<file path="src/rtl/mem_stage.sv">
// Memory stage: drives the data-cache handshake for loads and stores,
// maintains the LL/SC link register and feeds the MEM/WB latch.
module mem_stage (
  input  logic        CLK,
  input  logic        nRST,
  // EX/MEM latch
  input  logic        exmem_valid,
  input  logic [31:0] aluOutport_in,
  input  logic [31:0] storedata_in,
  input  logic [31:0] pcplus4_in,
  input  logic [4:0]  rt_in,
  input  logic [4:0]  rd_in,
  input  logic        dREN_in,
  input  logic        dWEN_in,
  input  logic        LL_in,
  input  logic        SC_in,
  input  logic [5:0]  ctrl_in,
  input  logic        flush_in,
  // data cache
  output logic        dmemREN,
  output logic        dmemWEN,
  output logic [31:0] dmemaddr,
  output logic [31:0] dmemstore,
  input  logic        dhit,
  input  logic [31:0] dmemload,
  input  logic        ccinv,
  input  logic [31:0] ccsnoopaddr,
  // MEM/WB latch
  output logic [31:0] aluOutport_out,
  output logic [31:0] dmemload_out,
  output logic [31:0] pcplus4_out,
  output logic [4:0]  rt_out,
  output logic [4:0]  rd_out,
  output logic [5:0]  ctrl_out,
  output logic        memwb_writeEN,
  output logic        memwb_flush,
  output logic        mem_stall
);

  typedef enum logic [1:0] {
    IDLE = 2'd0,
    BUSY = 2'd1,
    DONE = 2'd2
  } state_t;

  state_t      state_q, state_d;
  logic        link_valid_q, link_valid_d;
  logic [31:0] link_addr_q, link_addr_d;
  logic [31:0] ldata_q, ldata_d;
  logic        pend_flush_q, pend_flush_d;

  logic        link_match;
  logic        sc_fail;
  logic        memop;

  // The upstream latch holds the instruction while stalled, so these follow it directly
  assign pcplus4_out = pcplus4_in;
  assign rt_out      = rt_in;
  assign rd_out      = rd_in;
  assign ctrl_out    = ctrl_in;
  assign dmemaddr    = aluOutport_in;
  assign dmemstore   = storedata_in;

  // A failing SC never touches the cache, so it is not a memory operation
  assign link_match = link_valid_q && (link_addr_q == aluOutport_in);
  assign sc_fail    = SC_in && !link_match;
  assign memop      = exmem_valid && (dREN_in || dWEN_in) && !sc_fail;

  // Next-state, link bookkeeping and stage outputs
  always_comb begin
    state_d        = state_q;
    link_valid_d   = link_valid_q;
    link_addr_d    = link_addr_q;
    ldata_d        = ldata_q;
    pend_flush_d   = pend_flush_q;
    dmemREN        = 1'b0;
    dmemWEN        = 1'b0;
    mem_stall      = 1'b0;
    memwb_writeEN  = 1'b0;
    memwb_flush    = 1'b0;
    aluOutport_out = aluOutport_in;
    dmemload_out   = dmemload;

    case (state_q)
      IDLE: begin
        if (memop && !flush_in) begin
          state_d   = BUSY;
          mem_stall = 1'b1;
        end else begin
          memwb_writeEN = exmem_valid && !flush_in;
          memwb_flush   = flush_in || !exmem_valid;
          if (sc_fail) begin
            aluOutport_out = '0;
            if (exmem_valid && !flush_in) link_valid_d = 1'b0;
          end
        end
      end
      BUSY: begin
        dmemREN   = dREN_in;
        dmemWEN   = dWEN_in;
        mem_stall = 1'b1;
        if (flush_in) pend_flush_d = 1'b1;
        if (dhit) begin
          ldata_d = dmemload;
          state_d = DONE;
        end
      end
      DONE: begin
        memwb_writeEN = !pend_flush_q;
        memwb_flush   = pend_flush_q;
        dmemload_out  = ldata_q;
        pend_flush_d  = 1'b0;
        state_d       = IDLE;
        if (SC_in) begin
          aluOutport_out = 32'd1;
          link_valid_d   = 1'b0;
        end else if (dWEN_in && (aluOutport_in == link_addr_q)) begin
          link_valid_d = 1'b0;
        end
        if (LL_in) begin
          link_valid_d = 1'b1;
          link_addr_d  = aluOutport_in;
        end
      end
      default: state_d = IDLE;
    endcase

    // Snoop invalidate is applied last so it beats a same-cycle LL set
    if (ccinv && (ccsnoopaddr == link_addr_d)) link_valid_d = 1'b0;

    // Reset overrides the handshake immediately, even mid-access
    if (!nRST) begin
      dmemREN       = 1'b0;
      dmemWEN       = 1'b0;
      mem_stall     = 1'b0;
      memwb_writeEN = 1'b0;
      memwb_flush   = 1'b1;
    end
  end

  // State and link registers with synchronous active-low reset
  always_ff @(posedge CLK) begin
    if (!nRST) begin
      state_q      <= IDLE;
      link_valid_q <= 1'b0;
      link_addr_q  <= '0;
      ldata_q      <= '0;
      pend_flush_q <= 1'b0;
    end else begin
      state_q      <= state_d;
      link_valid_q <= link_valid_d;
      link_addr_q  <= link_addr_d;
      ldata_q      <= ldata_d;
      pend_flush_q <= pend_flush_d;
    end
  end

endmodule

</file>
<file path="config.mk">
export PLATFORM = asap7
export DESIGN_NAME = mem_stage
export DESIGN_NICKNAME = d
export VERILOG_FILES = /design/src/rtl/mem_stage.sv
export SDC_FILE = /design/constraint.sdc
export NUM_CORES = 1
export LEC_CHECK = 0
export ABC_AREA = 1
export BUFFER_PORTS_ARGS = -buffer_cell BUFx2_ASAP7_75t_R
export CAP_MARGIN = 20
export CORE_ASPECT_RATIO = 1.75
export CORE_MARGIN = 0.5
export CORE_UTILIZATION = 49
export CORNER = TC
export DETAILED_ROUTE_END_ITERATION = 16
export GPL_ROUTABILITY_DRIVEN = 0
export GPL_TIMING_DRIVEN = 1
export HOLD_SLACK_MARGIN = 6.0
export PLACE_DENSITY = 0.8
export SLEW_MARGIN = 10
export SYNTH_ARGS = -nofsm -noshare
export SYNTH_HDL_FRONTEND = slang
export SYNTH_SLANG_ARGS = --single-unit
</file>
<file path="constraint.sdc">
# times in ps, capacitances in fF
create_clock -name CLK -period 550 [get_ports CLK]
set_input_delay 137.5 -clock CLK [delete_from_list [all_inputs] [get_ports CLK]]
set_output_delay 137.5 -clock CLK [all_outputs]
set_load 1 [all_outputs]
</file>
<file path="asap7_excerpts/config.mk">
# From asap7/config.mk (excerpt)
# The design's config.mk overrides what is set with ?=.
export DONT_USE_CELLS          = *x1p*_ASAP7* *xp*_ASAP7*
export DONT_USE_CELLS          += SDF* ICG*
export PLACE_DENSITY ?= 0.60
export MIN_ROUTING_LAYER       ?= M2
export MIN_CLK_ROUTING_LAYER   ?= M4
export MAX_ROUTING_LAYER       ?= M7
</file>
<file path="asap7_excerpts/tech.lef">
# From asap7/lef/asap7_tech_1x_201209.lef (excerpt)
LAYER M2
  TYPE ROUTING ;
  DIRECTION HORIZONTAL ;
  WIDTH 0.018 ;
  PITCH 0.045 0.036 ;
END M2
LAYER M3
  TYPE ROUTING ;
  DIRECTION VERTICAL ;
  PITCH 0.036 ;
  WIDTH 0.018 ;
END M3
LAYER M4
  TYPE ROUTING ;
  DIRECTION HORIZONTAL ;
  PITCH 0.048 ;
  WIDTH 0.024 ;
END M4
LAYER M5
  TYPE ROUTING ;
  DIRECTION VERTICAL ;
  PITCH 0.048 ;
  WIDTH 0.024 ;
END M5
LAYER M6
  TYPE ROUTING ;
  DIRECTION HORIZONTAL ;
  PITCH 0.064 ;
  WIDTH 0.032 ;
END M6
LAYER M7
  TYPE ROUTING ;
  DIRECTION VERTICAL ;
  PITCH 0.064 ;
  WIDTH 0.032 ;
  TYPE ROUTING ;
  DIRECTION VERTICAL ;
END M7
# From asap7/lef/asap7sc7p5t_28_R_1x_220121a.lef (excerpt)
SITE asap7sc7p5t
  CLASS CORE ;
  SIZE 0.054 BY 0.270 ;
END asap7sc7p5t
</file>
<file path="asap7_excerpts/setRC.tcl">
# From asap7/setRC.tcl (excerpt)
# kohm/um and fF/um, for estimates until the routed wires are extracted.
set_layer_rc -layer M2 -resistance 4.62311E-02 -capacitance 1.84542E-01
set_layer_rc -layer M3 -resistance 3.63251E-02 -capacitance 1.53955E-01
set_layer_rc -layer M4 -resistance 2.03083E-02 -capacitance 1.89434E-01
set_layer_rc -layer M5 -resistance 1.93005E-02 -capacitance 1.71593E-01
set_layer_rc -layer M6 -resistance 1.18619E-02 -capacitance 1.76146E-01
set_layer_rc -layer M7 -resistance 1.25311E-02 -capacitance 1.47030E-01
set_wire_rc -signal -resistance 3.23151E-02 -capacitance 1.73323E-01
set_wire_rc -clock -resistance 5.13971E-02 -capacitance 1.44549E-01
</file>
<file path="asap7_excerpts/cells.lib">
/* Parts of the Liberty data used for synthesis and timing (excerpt, values as in the source).
   Cells: for some kinds of gate, the type with the most instances after synthesis (run 1). It also
   covers part of the worst setup path after layout (run 1). Delay tables are given for some arcs of
   that path, cut to the rows and columns near its slews and loads. Of an arc's conditions, only
   those that set its delay on the path are kept. Units and nominal conditions, the same in each
   file, are given once. Everything else is left out. */
/* asap7/lib/NLDM/asap7sc7p5t_AO_RVT_TT_nldm_211120.lib.gz */
library (asap7sc7p5t_AO_RVT_TT_nldm_211120) {
  delay_model : table_lookup;
  capacitive_load_unit (1,ff);
  leakage_power_unit : "1pW";
  time_unit : "1ps";
  voltage_unit : "1V";
  nom_temperature : 25;
  nom_voltage : 0.7;
  operating_conditions (PVT_0P7V_25C) {
    process : 1;
    temperature : 25;
    voltage : 0.7;
  }
  lu_table_template (delay_template_7x7_x1) {
    variable_1 : input_net_transition;
    variable_2 : total_output_net_capacitance;
  }
  cell (AO21x2_ASAP7_75t_R) {
    area : 0.10206;
    pin (Y) {
      direction : output;
      function : "(A1 * A2) + (B)";
      timing () {
        related_pin : "A1";
        timing_sense : positive_unate;
        timing_type : combinational;
        cell_rise (delay_template_7x7_x1) {
          index_1 ("10, 20, 40");
          index_2 ("2.88, 5.76");
          values ( \
            "25.0835, 31.4383", \
            "27.293, 33.6409", \
            "31.2099, 37.6147" \
          );
        }
      }
    }
    pin (A1) {
      direction : input;
      capacitance : 0.556339;
      rise_capacitance : 0.556339;
      fall_capacitance : 0.548766;
    }
    pin (A2) {
      direction : input;
      capacitance : 0.5718;
      rise_capacitance : 0.5718;
      fall_capacitance : 0.571398;
    }
    pin (B) {
      direction : input;
      capacitance : 0.572446;
      rise_capacitance : 0.565206;
      fall_capacitance : 0.572446;
    }
  }
}
/* asap7/lib/NLDM/asap7sc7p5t_INVBUF_RVT_TT_nldm_220122.lib.gz */
library (asap7sc7p5t_INVBUF_RVT_TT_nldm_211120) {
  lu_table_template (delay_template_7x7_x1) {
    variable_1 : input_net_transition;
    variable_2 : total_output_net_capacitance;
  }
  cell (BUFx2_ASAP7_75t_R) {
    area : 0.0729;
    leakage_power () {
      value : 136.426;
    }
    pin (Y) {
      direction : output;
      function : "A";
      timing () {
        related_pin : "A";
        timing_sense : positive_unate;
        timing_type : combinational;
        cell_fall (delay_template_7x7_x1) {
          index_1 ("5, 10, 20");
          index_2 ("1.44, 2.88, 5.76");
          values ( \
            "18.469, 21.5177, 26.7805", \
            "20.1543, 23.2247, 28.4881", \
            "23.8343, 26.8191, 32.0155" \
          );
        }
      }
    }
    pin (A) {
      direction : input;
      capacitance : 0.534279;
      rise_capacitance : 0.534279;
      fall_capacitance : 0.53423;
    }
  }
  cell (BUFx6f_ASAP7_75t_R) {
    area : 0.1458;
    pin (Y) {
      direction : output;
      function : "A";
      timing () {
        related_pin : "A";
        timing_sense : positive_unate;
        timing_type : combinational;
        cell_rise (delay_template_7x7_x1) {
          index_1 ("10, 20, 40");
          index_2 ("11.52, 23.04");
          values ( \
            "23.095, 31.0416", \
            "26.3731, 34.3126", \
            "31.4782, 39.4574" \
          );
        }
      }
    }
    pin (A) {
      direction : input;
      capacitance : 1.20287;
      rise_capacitance : 1.20169;
      fall_capacitance : 1.20287;
    }
  }
}
/* asap7/lib/NLDM/asap7sc7p5t_SIMPLE_RVT_TT_nldm_211120.lib.gz */
library (asap7sc7p5t_SIMPLE_RVT_TT_nldm_211120) {
  lu_table_template (delay_template_7x7_x1) {
    variable_1 : input_net_transition;
    variable_2 : total_output_net_capacitance;
  }
  cell (NAND2x1_ASAP7_75t_R) {
    area : 0.08748;
    leakage_power () {
      value : 91.2355;
    }
    pin (Y) {
      direction : output;
      function : "(!A) + (!B)";
      timing () {
        related_pin : "B";
        timing_sense : negative_unate;
        timing_type : combinational;
        cell_rise (delay_template_7x7_x1) {
          index_1 ("5, 10, 20");
          index_2 ("0.72, 1.44, 2.88");
          values ( \
            "8.419, 11.4826, 17.3441", \
            "10.162, 13.1686, 19.0423", \
            "13.3084, 16.7799, 22.6515" \
          );
        }
      }
    }
    pin (A) {
      direction : input;
      capacitance : 0.990183;
      rise_capacitance : 0.990183;
      fall_capacitance : 0.953971;
    }
    pin (B) {
      direction : input;
      capacitance : 0.990331;
      rise_capacitance : 0.988843;
      fall_capacitance : 0.990331;
    }
  }
  cell (NOR2x1_ASAP7_75t_R) {
    area : 0.08748;
    leakage_power () {
      value : 82.0628;
    }
    pin (Y) {
      direction : output;
      function : "(!A * !B)";
      timing () {
        related_pin : "A";
        timing_sense : negative_unate;
        timing_type : combinational;
        cell_fall (delay_template_7x7_x1) {
          index_1 ("10, 20, 40");
          index_2 ("0.72, 1.44");
          values ( \
            "10.4794, 12.9493", \
            "13.661, 16.4268", \
            "18.1092, 21.9899" \
          );
        }
      }
    }
    pin (A) {
      direction : input;
      capacitance : 1.00136;
      rise_capacitance : 0.963743;
      fall_capacitance : 1.00136;
    }
    pin (B) {
      direction : input;
      capacitance : 1.01718;
      rise_capacitance : 1.01718;
      fall_capacitance : 1.01471;
    }
  }
  cell (NOR3x1_ASAP7_75t_R) {
    area : 0.16038;
    pin (Y) {
      direction : output;
      function : "(!A * !B * !C)";
      timing () {
        related_pin : "B";
        timing_sense : negative_unate;
        timing_type : combinational;
        cell_fall (delay_template_7x7_x1) {
          index_1 ("20, 40");
          index_2 ("1.44, 2.88");
          values ( \
            "18.0565, 22.9259", \
            "23.8804, 29.8955" \
          );
        }
      }
    }
    pin (A) {
      direction : input;
      capacitance : 1.31584;
      rise_capacitance : 1.31584;
      fall_capacitance : 1.31276;
    }
    pin (B) {
      direction : input;
      capacitance : 1.27821;
      rise_capacitance : 1.22697;
      fall_capacitance : 1.27821;
    }
    pin (C) {
      direction : input;
      capacitance : 1.2352;
      rise_capacitance : 1.17855;
      fall_capacitance : 1.2352;
    }
  }
  cell (XNOR2x2_ASAP7_75t_R) {
    area : 0.16038;
    pin (Y) {
      direction : output;
      function : "(A * B) + (!A * !B)";
      timing () {
        related_pin : "B";
        timing_sense : negative_unate;
        timing_type : combinational;
        when : "!A";
        cell_rise (delay_template_7x7_x1) {
          index_1 ("10, 20, 40");
          index_2 ("1.44, 2.88");
          values ( \
            "29.7374, 33.0178", \
            "32.7222, 36.0274", \
            "37.669, 40.9712" \
          );
        }
      }
    }
    pin (A) {
      direction : input;
      capacitance : 0.972655;
      rise_capacitance : 0.968393;
      fall_capacitance : 0.972655;
    }
    pin (B) {
      direction : input;
      capacitance : 0.940348;
      rise_capacitance : 0.940348;
      fall_capacitance : 0.83577;
    }
  }
}
</file>
After elaboration in Yosys (flattened, before gate mapping) --
Index checks and enable logic that the tools add are counted.
Word-level totals: bits in registers 68, input bits 186, logic and storage cells 73
Operators by class: equality and inequality tests 12, mux-type cells 32, bitwise operators 1, reductions and logical operators 23
Operators by type and width (number):
- $mux W32 | 6
- $eq A32 B32 Y1 | 3
- $pmux W32 S2 | 1
- $mux W1 | 17
- $ne A2 B2 Y1 const B | 6
- $pmux W1 S2 | 5
- $logic_and A1 B1 Y1 | 8
- $reduce_and A2 Y1 | 3
- $logic_not A1 Y1 | 5
- $reduce_and A5 Y1 | 1
- $mux W2 | 2
- $ne A4 B4 Y1 const B | 1
- $pmux W2 S2 | 1
- $reduce_bool A2 Y1 | 2
- $eq A2 B1 Y1 const B | 1
- $eq A2 B2 Y1 const B | 1
- $logic_not A2 Y1 | 1
- $logic_or A1 B1 Y1 | 2
- $reduce_or A2 Y1 | 1
- $not A1 Y1 | 1

Logic depth before layout (Yosys ltp) --
Gate-level depths: netlist (run 1).
word-level depth 10, mapped depth 14

Worst setup path after synthesis (run 1) --
Ideal clock, no wire load.
path kind in2out, start point input aluOutport_in[0], end point output aluOutport_out[10], arrival 350.5 ps, required time 412.5 ps, path slack 62.0 ps, stages 10, buffers on the path 1, cells stage by stage XOR2x2 -> NAND2x1 -> NOR2x1 -> AND2x2 -> NAND2x1 -> NOR3x1 -> NOR2x1 -> AO21x1 -> BUFx3 -> NOR2x1
On the way: longest elaborated chain between the ends 9, elaborated cells on any way between the ends 10, classes of those cells eq/ne: 1; mux: 3; reduce/logical: 6
Ends and longest elaborated chain:
- start, declared | RTL line 8 | input logic [31:0] aluOutport_in,
- $eq A32 B32 Y1 (*) | RTL line 65 | assign link_match = link_valid_q && (link_addr_q == aluOutport_in);
- $logic_and A1 B1 Y1 (*) | RTL line 65
- $logic_not A1 Y1 (*) | RTL line 66 | assign sc_fail = SC_in && !link_match;
- $logic_and A1 B1 Y1 (*) | RTL line 66
- $logic_not A1 Y1 | RTL line 67 | assign memop = exmem_valid && (dREN_in || dWEN_in) && !sc_fail;
- $logic_and A1 B1 Y1 | RTL line 67
- $logic_and A1 B1 Y1 | RTL line 86 | if (memop && !flush_in) begin
- $mux W32 (*) | RTL line 86
- $pmux W32 S2 (*) | RTL line 84 | case (state_q)
- end, declared | RTL line 29 | output logic [31:0] aluOutport_out,
Every way passes the cells marked *; elsewhere a longest branch is shown, timed or not.

Worst setup path in the final report (run 1) --
start point input aluOutport_in[26], end point output aluOutport_out[24]
The elaborated chain is that of the path after synthesis.

Cells and area after synthesis (run 1), for the excerpt's cell types --
Instances and area:
- NOR2x1 | number 148, area of all instances 12.947 um2
- BUFx2 | number 139, area of all instances 10.133 um2
- NAND2x1 | number 116, area of all instances 10.148 um2
- XNOR2x2 | number 25, area of all instances 4.010 um2
- BUFx6f | number 3, area of all instances 0.437 um2
- NOR3x1 | number 2, area of all instances 0.321 um2
- types not in the excerpt (19) | number 418, area of all instances 54.690 um2
- total | number 851, area of all instances 92.685 um2

Worst setup path after layout (run 1), arc by arc --
With extracted wires. A load is pins plus wire; the timer also models wire resistance, so a delay can differ from the table's value at that load.
Start of the path: path kind in2out, arrival at the input port 137.5 ps
Arc by arc:
- BUFx2 | timing arc A->Y, transitions fall->fall, input wire delay 0.0 ps, input slew 0.1 ps, fanout 5, output load 4.96 fF, cell delay 23.2 ps, output arrival 160.7 ps
- XNOR2x2 | timing arc B->Y, transitions fall->rise, input wire delay 1.0 ps, input slew 22.8 ps, fanout 1, output load 1.10 fF, cell delay 32.6 ps, output arrival 194.4 ps
- NOR2x1 | timing arc A->Y, transitions rise->fall, input wire delay 0.1 ps, input slew 11.3 ps, fanout 1, output load 1.07 fF, cell delay 12.1 ps, output arrival 206.5 ps
- NAND2x1 | timing arc B->Y, transitions fall->rise, input wire delay 0.1 ps, input slew 13.1 ps, fanout 1, output load 1.30 fF, cell delay 13.6 ps, output arrival 220.2 ps
- NOR2x1 | timing arc A->Y, transitions rise->fall, input wire delay 0.2 ps, input slew 18.6 ps, fanout 1, output load 1.09 fF, cell delay 14.6 ps, output arrival 235.0 ps
- NAND2x1 | timing arc B->Y, transitions fall->rise, input wire delay 0.1 ps, input slew 14.6 ps, fanout 1, output load 2.23 fF, cell delay 17.9 ps, output arrival 252.9 ps
- NOR3x1 | timing arc B->Y, transitions rise->fall, input wire delay 0.5 ps, input slew 27.2 ps, fanout 2, output load 2.19 fF, cell delay 22.8 ps, output arrival 276.3 ps
- NOR2x1 | timing arc B->Y, transitions fall->rise, input wire delay 0.2 ps, input slew 27.8 ps, fanout 2, output load 1.44 fF, cell delay 17.6 ps, output arrival 294.1 ps
- AO21x2 | timing arc A1->Y, transitions rise->rise, input wire delay 0.1 ps, input slew 21.4 ps, fanout 3, output load 2.99 fF, cell delay 27.7 ps, output arrival 321.9 ps
- BUFx6f | timing arc A->Y, transitions rise->rise, input wire delay 0.1 ps, input slew 18.8 ps, fanout 18, output load 21.43 fF, cell delay 27.2 ps, output arrival 349.2 ps
- NOR2x1 | timing arc B->Y, transitions rise->fall, input wire delay 11.5 ps, input slew 52.7 ps, fanout 1, output load 0.65 fF, cell delay 16.3 ps, output arrival 377.0 ps
- BUFx2 | timing arc A->Y, transitions fall->fall, input wire delay 0.1 ps, input slew 16.4 ps, fanout 1, output load 1.19 fF, cell delay 21.9 ps, output arrival 399.0 ps
At the end point: arrival 399.1 ps, required time 412.5 ps, path slack 13.4 ps

==> results_dict.tcl, run 1 <==
set metrics [dict create \
    outcome "finished clean" \
    path_class "in2out" \
    syn_area_per_cell_um2 0.1089 \
    clk_latency_ps 64 \
    routedWlPerCell_um 1.782 \
    crit_fanout 18 \
    syn_to_final_growth_pct 12.57 \
    htree_levels 3 \
    vias 6901 \
    drc 0 \
    max_cap_violations 0 \
    grt_pass1_vias 6649 \
    worstMarginPinSlew_ps 198.7 \
    m3_length_um 1006 \
    placedCellCount 1061 \
    wl_m2_um 606 \
    cpLargestDelayFamily "simple AND/OR/NAND/NOR gates" \
    powerDensity_nw_per_um2 3633 \
    slew_violations 0 \
    ys_ff_latch 68 \
    yosysTopAreaCell "DFFHQNx1" \
    cp_slowest_cell "XNOR2x2" \
    clock_path_buffers 2 \
    root_buffer "BUFx4" \
    rsz0062_at_grt "no" \
    crit_chain "BUFx2 -> XNOR2x2 -> NOR2x1 -> NAND2x1 -> NOR2x1 -> NAND2x1 -> NOR3x1 -> NOR2x1 -> AO21x2 -> BUFx6f -> NOR2x1 -> BUFx2" \
    wl_um 1919 \
    drive_gt1_frac 0.3966 \
    yosysWarningCount 1 \
    die_w_um 11.40 \
    crit_buf_inv 3 \
    io_pins 367 \
    final_common_cell "BUFx2" \
    finalClockSkew_ps 4.642 \
    io_buffers 206 \
    grt_pass1_wl_um 2983 \
    grt_max_degree 66 \
    finalSetupViolations 0 \
    crit_required_ps 413 \
    critical_path_arrival_ps 399 \
    start_util 0.4968 \
    synth_nets 1037 \
    startpoint_type "primary input" \
    synth_top_area_frac 0.2139 \
    rows 67 \
    ir_drop_uv 1792 \
    cts.clk_slew.worst_paths_ps 22 \
    die_h_um 19.19 \
    period_needed_ps 536.6 \
    layout_common_cells "BUFx2 (206), NOR2x1 (148), NAND2x1 (116), INVx1 (82), DFFHQNx1 (68)" \
    cts_tree "built" \
    hold_violations 0 \
    final_cells 1077 \
    seq_area_frac_synth 0.2139 \
    max_slew_margin 0.3792 \
    overflow 0 \
    cts.repair.resized 0 \
    viasPerCell 6.408 \
    drtIter0Drc 114 \
    die_area_um2 218.7 \
    hp-class "reg2reg" \
    cts_sinks 68 \
    grt_usage 0.1082 \
    fin_crit_sh 0.9757 \
    clock.fmax_mhz 1864 \
    antennaDiodeCount 0 \
    cp_common_cell "NOR2x1" \
    tritoncts.num_buffers 9 \
    setup_tns_ps 0 \
    dpl.hpwl_um 1510 \
    synth_cell_types 25 \
    setup.worst_path.end_class "output port" \
    first_pass_iters 4 \
    synth_area_um2 92.69 \
    synth_area_leaders "DFFHQNx1 (21%), NOR2x1 (14%), NAND2x1 (11%), BUFx2 (11%), AOI21x1 (6.3%)" \
    cellLeakagePower_nw 87.33 \
    cts_setup_buffers 0 \
    wl_m4_um 176 \
    layout.nets 1124 \
    cpPeakStageDelay_ps 33 \
    ant_nets 0 \
    netlist_instances 851 \
    ctsHoldBuffers 0 \
    core_um2 186.6 \
]
## per-stage QoR
stage / hold WS, ps / setup WS [ps] / area [um2] / total power [mW] / utilization
floorplan: 69.89 / 61.96 / 92.69 / 0.2347 / -
global placement: 71.20 / 21.89 / 102.2 / 0.2600 / 0.5479
detailed placement: 71.74 / 15.93 / 102.2 / 0.2607 / 0.5479
CTS: 71.75 / 15.18 / 104.3 / 0.3810 / 0.5592
global route: 73.59 / 2.176 / 104.3 / 0.3903 / 0.5592
finish: 71.55 / 13.37 / 104.3 / 0.3791 / 0.5592
## final timing paths
| kind | from | endpoint | slack (ps) | depth (start not counted) |
|---|---|---|---|---|
| setup reg to reg | state_q[1]$_SDFFE_PN0P_ | link_valid_q$_SDFFE_PP0P_ | 125 | 11 |
| hold reg to reg | ldata_q[2]$_SDFFE_PN0P_ | ldata_q[2]$_SDFFE_PN0P_ | 72 | 2 |
| setup / recovery | aluOutport_in[26] | aluOutport_out[24] | 13 | 12 |
| hold / removal | ldata_q[2]$_SDFFE_PN0P_ | ldata_q[2]$_SDFFE_PN0P_ | 72 | 2 |
## tightest hold or removal path, delay by kind of cell, from the launching register on
kind	cells	cell delay, ps
flip-flops	1	58
AO/OA/AOI/OAI	2	30
## cells by family (layout without fill, tap and decap cells)
logic type | count (synthesis) | in the layout | share of synthesized area
AOI/OAI and AO/OA | 170 | 170 | 0.1996
xor gates and xnor gates | 61 | 61 | 0.1056
buffers and inverters | 236 | 328 | 0.1650
DFF | 68 | 68 | 0.2139
and+or+nand+nor | 316 | 316 | 0.3159
## layout make-up
type | instances | area (um2)
inverters | 85 | 3.776
repair buffers | 227 | 17.15
flip-flops and latches | 68 | 19.83
fillers | 1049 | 82.25
multi-input cells | 547 | 57.58
clock buffers | 15 | 2.027
well taps | 134 | 3.907
clock inverters | 1 | 0.07290
## layer usage
metal / vias to the layer above / share of wire / track usage
M6: 0 / 0.0036 / 0.005964
M1: 2729 / - / -
M2: 3513 / 0.32 / 0.2037
M3: 383 / 0.52 / 0.2388
M5: 26 / 0.064 / 0.04499
M4: 250 / 0.092 / 0.02956
M7: - / 0 / 0
## cell usage after synthesis (all sizes together)
master and instances:
NOR2 151, OA211 30, AND3 16, NAND3 14, OR3 1, XNOR2 25, INV 85, NAND2 121
BUF 151, AOI21 50, AND2 11, OA21 17, OAI21 34, AO21 38, NOR3 2, DFFHQN 68
XOR2 36, AO221 1
## registers in the layout, indices dropped and copies added, names as in the netlist
name,count
state_q,2
ldata_q,32
link_addr_q,32
link_valid_q,1
pend_flush_q,1
## power by group
group	switching [mW]	internal, mW	total [mW]
Clock	0.0561	0.0689	0.125
Combinational	0.0511	0.0492	0.100
Sequential	0.00316	0.151	0.154
Total	0.110	0.269	0.379
Power figures use the tool's default switching activity.
==> run 2: changes to the inputs <==
PLACE_DENSITY = 0.84   (was 0.8)
RECOVER_POWER = 100   (was default)
==> results_dict.tcl, run 2 (synthesis results as in run 1) <==
set metrics [dict create \
    post-place-ws_ps 19.18 \
    finalSetupViolations 0 \
    cts_sinks 68 \
    setup_tns_ps 0 \
    cts_tree "built" \
    final_cells 1075 \
    path_class "in2out" \
    cts.repair.resized 0 \
    first_pass_iters 4 \
    fin_crit_sh 0.9626 \
    clock.fmax_mhz 1889 \
    hp-class "reg2reg" \
    drtIter0Drc 76 \
    layout_common_cells "BUFx2 (217), NOR2x1 (149), NAND2x1 (119), INVx1 (83), DFFHQNx1 (68)" \
    p_clk_frac 0.359 \
    core_um2 186.6 \
    io_buffers 206 \
    layout.nets 1122 \
    p_sw_frac 0.2808 \
    dpl.hpwl_um 1525 \
    viasPerCell 6.399 \
    max_cap_violations 0 \
    root_buffer "BUFx4" \
    rows 67 \
    cp_common_cell "NOR2x1" \
    cellLeakagePower_nw 86.69 \
    pwr-share-seq 0.389 \
    cp_slowest_cell "XOR2x2" \
    critical_path_arrival_ps 392 \
    die_h_um 19.19 \
    grt_max_degree 66 \
    grt_pass1_wl_um 2986 \
    final_common_cell "BUFx2" \
    vias 6879 \
    m3_length_um 1010 \
    max_slew_margin 0.1059 \
    comb_power_share 0.252 \
    routedWlPerCell_um 1.786 \
    grt_usage 0.1085 \
    powerDensity_nw_per_um2 3796 \
    cts_setup_buffers 0 \
    fillers 982 \
    outcome "finished clean" \
    startpoint_type "primary input" \
    die_w_um 11.40 \
    rsz0062_at_grt "no" \
    drive_gt1_frac 0.3900 \
    overflow 0 \
    cts.clk_slew.worst_paths_ps 24 \
    fin_ws_ps 20.57 \
    ir_drop_uv 1793 \
    slew_violations 0 \
    ctsHoldBuffers 0 \
    drc 0 \
    wl_m2_um 581 \
    syn_to_final_growth_pct 12.18 \
    clk_latency_ps 65 \
    ant_nets 0 \
    die_area_um2 218.7 \
    placedCellCount 1059 \
    wl_um 1920 \
    crit_required_ps 413 \
    io_pins 367 \
    tritoncts.num_buffers 9 \
    clock_path_buffers 2 \
    hold_violations 0 \
    htree_levels 3 \
    antennaDiodeCount 0 \
    grt_pass1_vias 6636 \
    largestRegisters "ldata_q x32, link_addr_q x32, state_q x2" \
    crit_chain "BUFx2 -> XOR2x2 -> AND2x2 -> NAND2x1 -> NOR2x1 -> NAND2x1 -> NOR3x1 -> NOR2x1 -> AO21x2 -> BUFx3 -> NOR2x1 -> BUFx2" \
    power.internal_uw 283.8 \
    setup.worst_path.end_class "output port" \
    start_util 0.4968 \
    wl_m4_um 184 \
    cpPeakStageDelay_ps 38 \
    worstMarginPinSlew_ps 286.1 \
    period_needed_ps 529.4 \
    finalClockSkew_ps 4.140 \
    crit_fanout 9 \
    fin_hold_ws_ps 71.93 \
    p_switching_uw 110.8 \
]
## run 2: metal layers
layer | up-vias | share of wire | GRT usage
M6 | 0 | 0.0036 | 0.005650
M3 | 384 | 0.53 | 0.2369
M2 | 3488 | 0.30 | 0.1980
M5 | 24 | 0.070 | 0.05150
M4 | 258 | 0.096 | 0.03410
M7 | - | 0 | 0
M1 | 2725 | - | -
## run 2: layout make-up
type                       instances  area (um2)  share of cell area
clock buffer                      16       2.420             0.02328
inverter                          85       3.762             0.03618
multi-input combinational        547       57.34              0.5515
sequential                        68       19.83              0.1907
tap                              134       3.907             0.03758
timing repair buffer             225       16.71              0.1607
## run 2: through the flow
step / total power, mW / util / instance area [um2]
floorplan: 0.2347 / - / 92.69
global placement: 0.2595 / 0.5467 / 102.0
detailed placement: 0.2600 / 0.5467 / 102.0
CTS: 0.3962 / 0.5597 / 104.4
global route: 0.4043 / 0.5572 / 104.0
finish: 0.3947 / 0.5572 / 104.0
## run 2: worst paths after layout
check        slack (ps)                         to                     from  depth (start not counted)
max                  21          aluOutport_out[5]         aluOutport_in[9]                         12
min                  72    ldata_q[2]$_SDFFE_PN0P_  ldata_q[2]$_SDFFE_PN0P_                          2
max reg2reg         101  link_valid_q$_SDFFE_PP0P_  state_q[0]$_SDFFE_PN0P_                         12
min reg2reg          72    ldata_q[2]$_SDFFE_PN0P_  ldata_q[2]$_SDFFE_PN0P_                          2
## run 2: power by group through the flow
stage / registers, mW / clock network, mW / logic (mW)
after global routing: 0.154 / 0.146 / 0.104
after detailed placement: 0.160 / 0 / 0.100
after global placement: 0.160 / 0 / 0.0995
after floorplan: 0.160 / 0 / 0.0750
final: 0.154 / 0.142 / 0.0995
after CTS: 0.154 / 0.142 / 0.100
## run 2: worst max-delay path, delay by kind of cell
family                    cells  cell delay, ps
AOI/OAI and AO/OA             1              32
xor gates and xnor gates      1              38
buffers and inverters         3              74
and+or+nand+nor               7             108
==> run 3: changes to the inputs <==
ABC_AREA = 0   (was 1)
CORE_UTILIZATION = 46   (was 49)
PLACE_DENSITY = 0.83   (was 0.84)
==> results_dict.tcl, run 3 <==
set metrics [dict create \
    netlist_top_cells_count "BUFx2 (151), AO21x1 (91), INVx1 (71)" \
    rows 62 \
    syn_area_per_cell_um2 0.1106 \
    cts_tree "built" \
    drive_gt1_frac 0.5038 \
    start_util 0.4703 \
    max_slew_margin 0.4316 \
    crit_chain "BUFx2 -> XNOR2x2 -> OR4x1 -> OR4x1 -> OA31x2 -> AND3x2 -> NOR2x2 -> BUFx6f -> AND2x2 -> BUFx2" \
    seq_area_frac_synth 0.2606 \
    cp_slowest_cell "OR4x1" \
    cts.clk_slew.worst_paths_ps 25 \
    final_cells 908 \
    fin_crit_sh 1.009 \
    path_class "in2out" \
    core_um2 161.8 \
    async_flop_share 0 \
    powerDensity_nw_per_um2 4176 \
    rsz0062_at_grt "yes" \
    viasPerCell 6.828 \
    crit_fanout 10 \
    grt_pass1_wl_um 2855 \
    grt_max_degree 44 \
    fin_ws_ps -4.739 \
    tritoncts.num_buffers 9 \
    finalClockSkew_ps 4.977 \
    htree_levels 3 \
    register_area_um2 19.84 \
    period_needed_ps 554.7 \
    startpoint_type "primary input" \
    crit_required_ps 413 \
    largestRegisters "ldata_q x32, link_addr_q x32, state_q x2" \
    yosysWarningCount 1 \
    synth_flop_cell "DFFHQNx1" \
    routedWlPerCell_um 2.076 \
    dpl.hpwl_um 1438 \
    wl_um 1885 \
    cpPeakStageDelay_ps 45 \
    finalSetupViolations 31 \
    drc 0 \
    die_h_um 18.01 \
    setup.worst_path.end_class "output port" \
    cpLargestDelayFamily "simple AND/OR/NAND/NOR gates" \
    hp-class "reg2reg" \
    die_area_um2 193.1 \
    drtIter0Drc 114 \
    violations "negative setup slack" \
    slew_violations 0 \
    grt_usage 0.1182 \
    clock.fmax_mhz 1803 \
    die_w_um 10.72 \
    cts_sinks 68 \
    final_common_cell "BUFx2" \
    first_pass_iters 4 \
    clk_latency_ps 64 \
    placedCellCount 889 \
    worstMarginPinSlew_ps 181.9 \
    finish.utilization 0.5433 \
    crit_buf_inv 3 \
    ant_nets 0 \
    post-place-ws_ps -14.29 \
    layout.nets 965 \
    ir_drop_uv 1472 \
    multi_input_area_um2 41.13 \
    clock_path_buffers 2 \
    grt_pass1_vias 5998 \
    max_cap_violations 0 \
    synth_cell_types 32 \
    vias 6200 \
    hold_violations 0 \
    netlist_instances 688 \
    yosysTopAreaCell "DFFHQNx1" \
    syn_to_final_growth_pct 15.52 \
    root_buffer "BUFx4" \
    fillers 877 \
    synth_area_leaders "DFFHQNx1 (26%), BUFx2 (14%), AO21x1 (10%), XNOR2x2 (8.4%), AND2x2 (5.2%)" \
    critical_path_arrival_ps 417 \
    setup_tns_ps -80.15 \
    io_buffers 206 \
    layout_common_cells "BUFx2 (213), AO21x1 (91), INVx1 (71), DFFHQNx1 (67), AND2x2 (45)" \
    synth_top_area_frac 0.2606 \
    ys_ff_latch 68 \
    antennaDiodeCount 0 \
    synth_most_common_cell "BUFx2" \
    overflow 0 \
    total_power_uw 367.1 \
    synth_area_um2 76.09 \
    outcome "complete, but fails checks" \
    cellLeakagePower_nw 78.74 \
    io_pins 367 \
    synth_nets 874 \
]
## run 3: cell count changes after synthesis, moves of 24 or more
cell	change
NOR2x1	-126
NAND2x1	-106
AO21x1	+53
AOI21x1	-47
AND2x2	+34
OAI21x1	-32
AND4x1	+31
XOR2x2	-30
OR4x1	+24
## run 3: worst reg2reg max path: stages (launching register included)
cell and delay, ps:
DFFHQNx2 96, INVx2 45, OR3x1 25, BUFx2 89, AOI211x1 49, OR4x1 43
OR5x1 51, OR5x1 41, OA211x2 33
## run 3: final timing paths
| check | start | to | slack, ps | depth (start not counted) |
|---|---|---|---|---|
| min reg2reg | link_addr_q[28]$_SDFF_PN0_ | link_addr_q[28]$_SDFF_PN0_ | 71 | 1 |
| max | aluOutport_in[0] | aluOutport_out[21] | -5 | 10 |
| max reg2reg | state_q[0]$_SDFFE_PN0P_ | link_valid_q$_SDFFE_PP0P_ | 74 | 8 |
| min | link_addr_q[28]$_SDFF_PN0_ | link_addr_q[28]$_SDFF_PN0_ | 71 | 1 |
## run 3: cells by family (layout without fill, tap and decap cells)
family / count (synthesis) / in the layout / share of synthesized area
buffers and inverters: 231 / 327 / 0.1998
AND/OR/NAND/NOR: 182 / 182 / 0.2232
AO/OA/AOI/OAI: 160 / 160 / 0.2171
flip-flops: 68 / 68 / 0.2606
XOR/XNOR: 47 / 47 / 0.09925
## run 3: where the power goes
part / internal (mW) / switching, mW / leakage [nW] / total [mW]
combinational: 0.0485 / 0.0389 / 60.9 / 0.0875
clock: 0.0716 / 0.0555 / 2.82 / 0.127
sequential: 0.151 / 0.00195 / 15.0 / 0.153
total: 0.271 / 0.0963 / 78.7 / 0.367
## run 3: layout make-up
| type | count | share of cell area |
|---|---|---|
| repair buffers | 237 | 0.2034 |
| clock inverters | 1 | 0.0008293 |
| flip-flops and latches | 68 | 0.2257 |
| clock buffers | 15 | 0.02355 |
| multi-input cells | 389 | 0.4679 |
| well taps | 124 | 0.04113 |
| inverters | 74 | 0.03749 |
## run 3: per-layer routing
layer | up-vias | global-route usage | routed length, um
M5 | 22 | 0.06259 | 157
M2 | 3137 | 0.2124 | 558
M6 | 0 | 0.004961 | 5
M4 | 225 | 0.03281 | 187
M1 | 2378 | - | -
M7 | - | 0 | 0
M3 | 438 | 0.2609 | 977
## run 3: timing repair
action,in CTS,in global routing
gates resized for setup,9,10
endpoints found under the setup margin,33,33
hold buffers,0,0
setup buffers,1,0
pin swaps,5,0
gates cloned,2,0
## run 3: through the flow
stage | hold WS, ps | cell area (um2)
floorplan | 67.48 | 76.09
global placement | 69.99 | 85.51
detailed placement | 70.65 | 85.51
CTS | 71.35 | 88.11
global route | 74.46 | 87.90
finish | 71.25 | 87.90
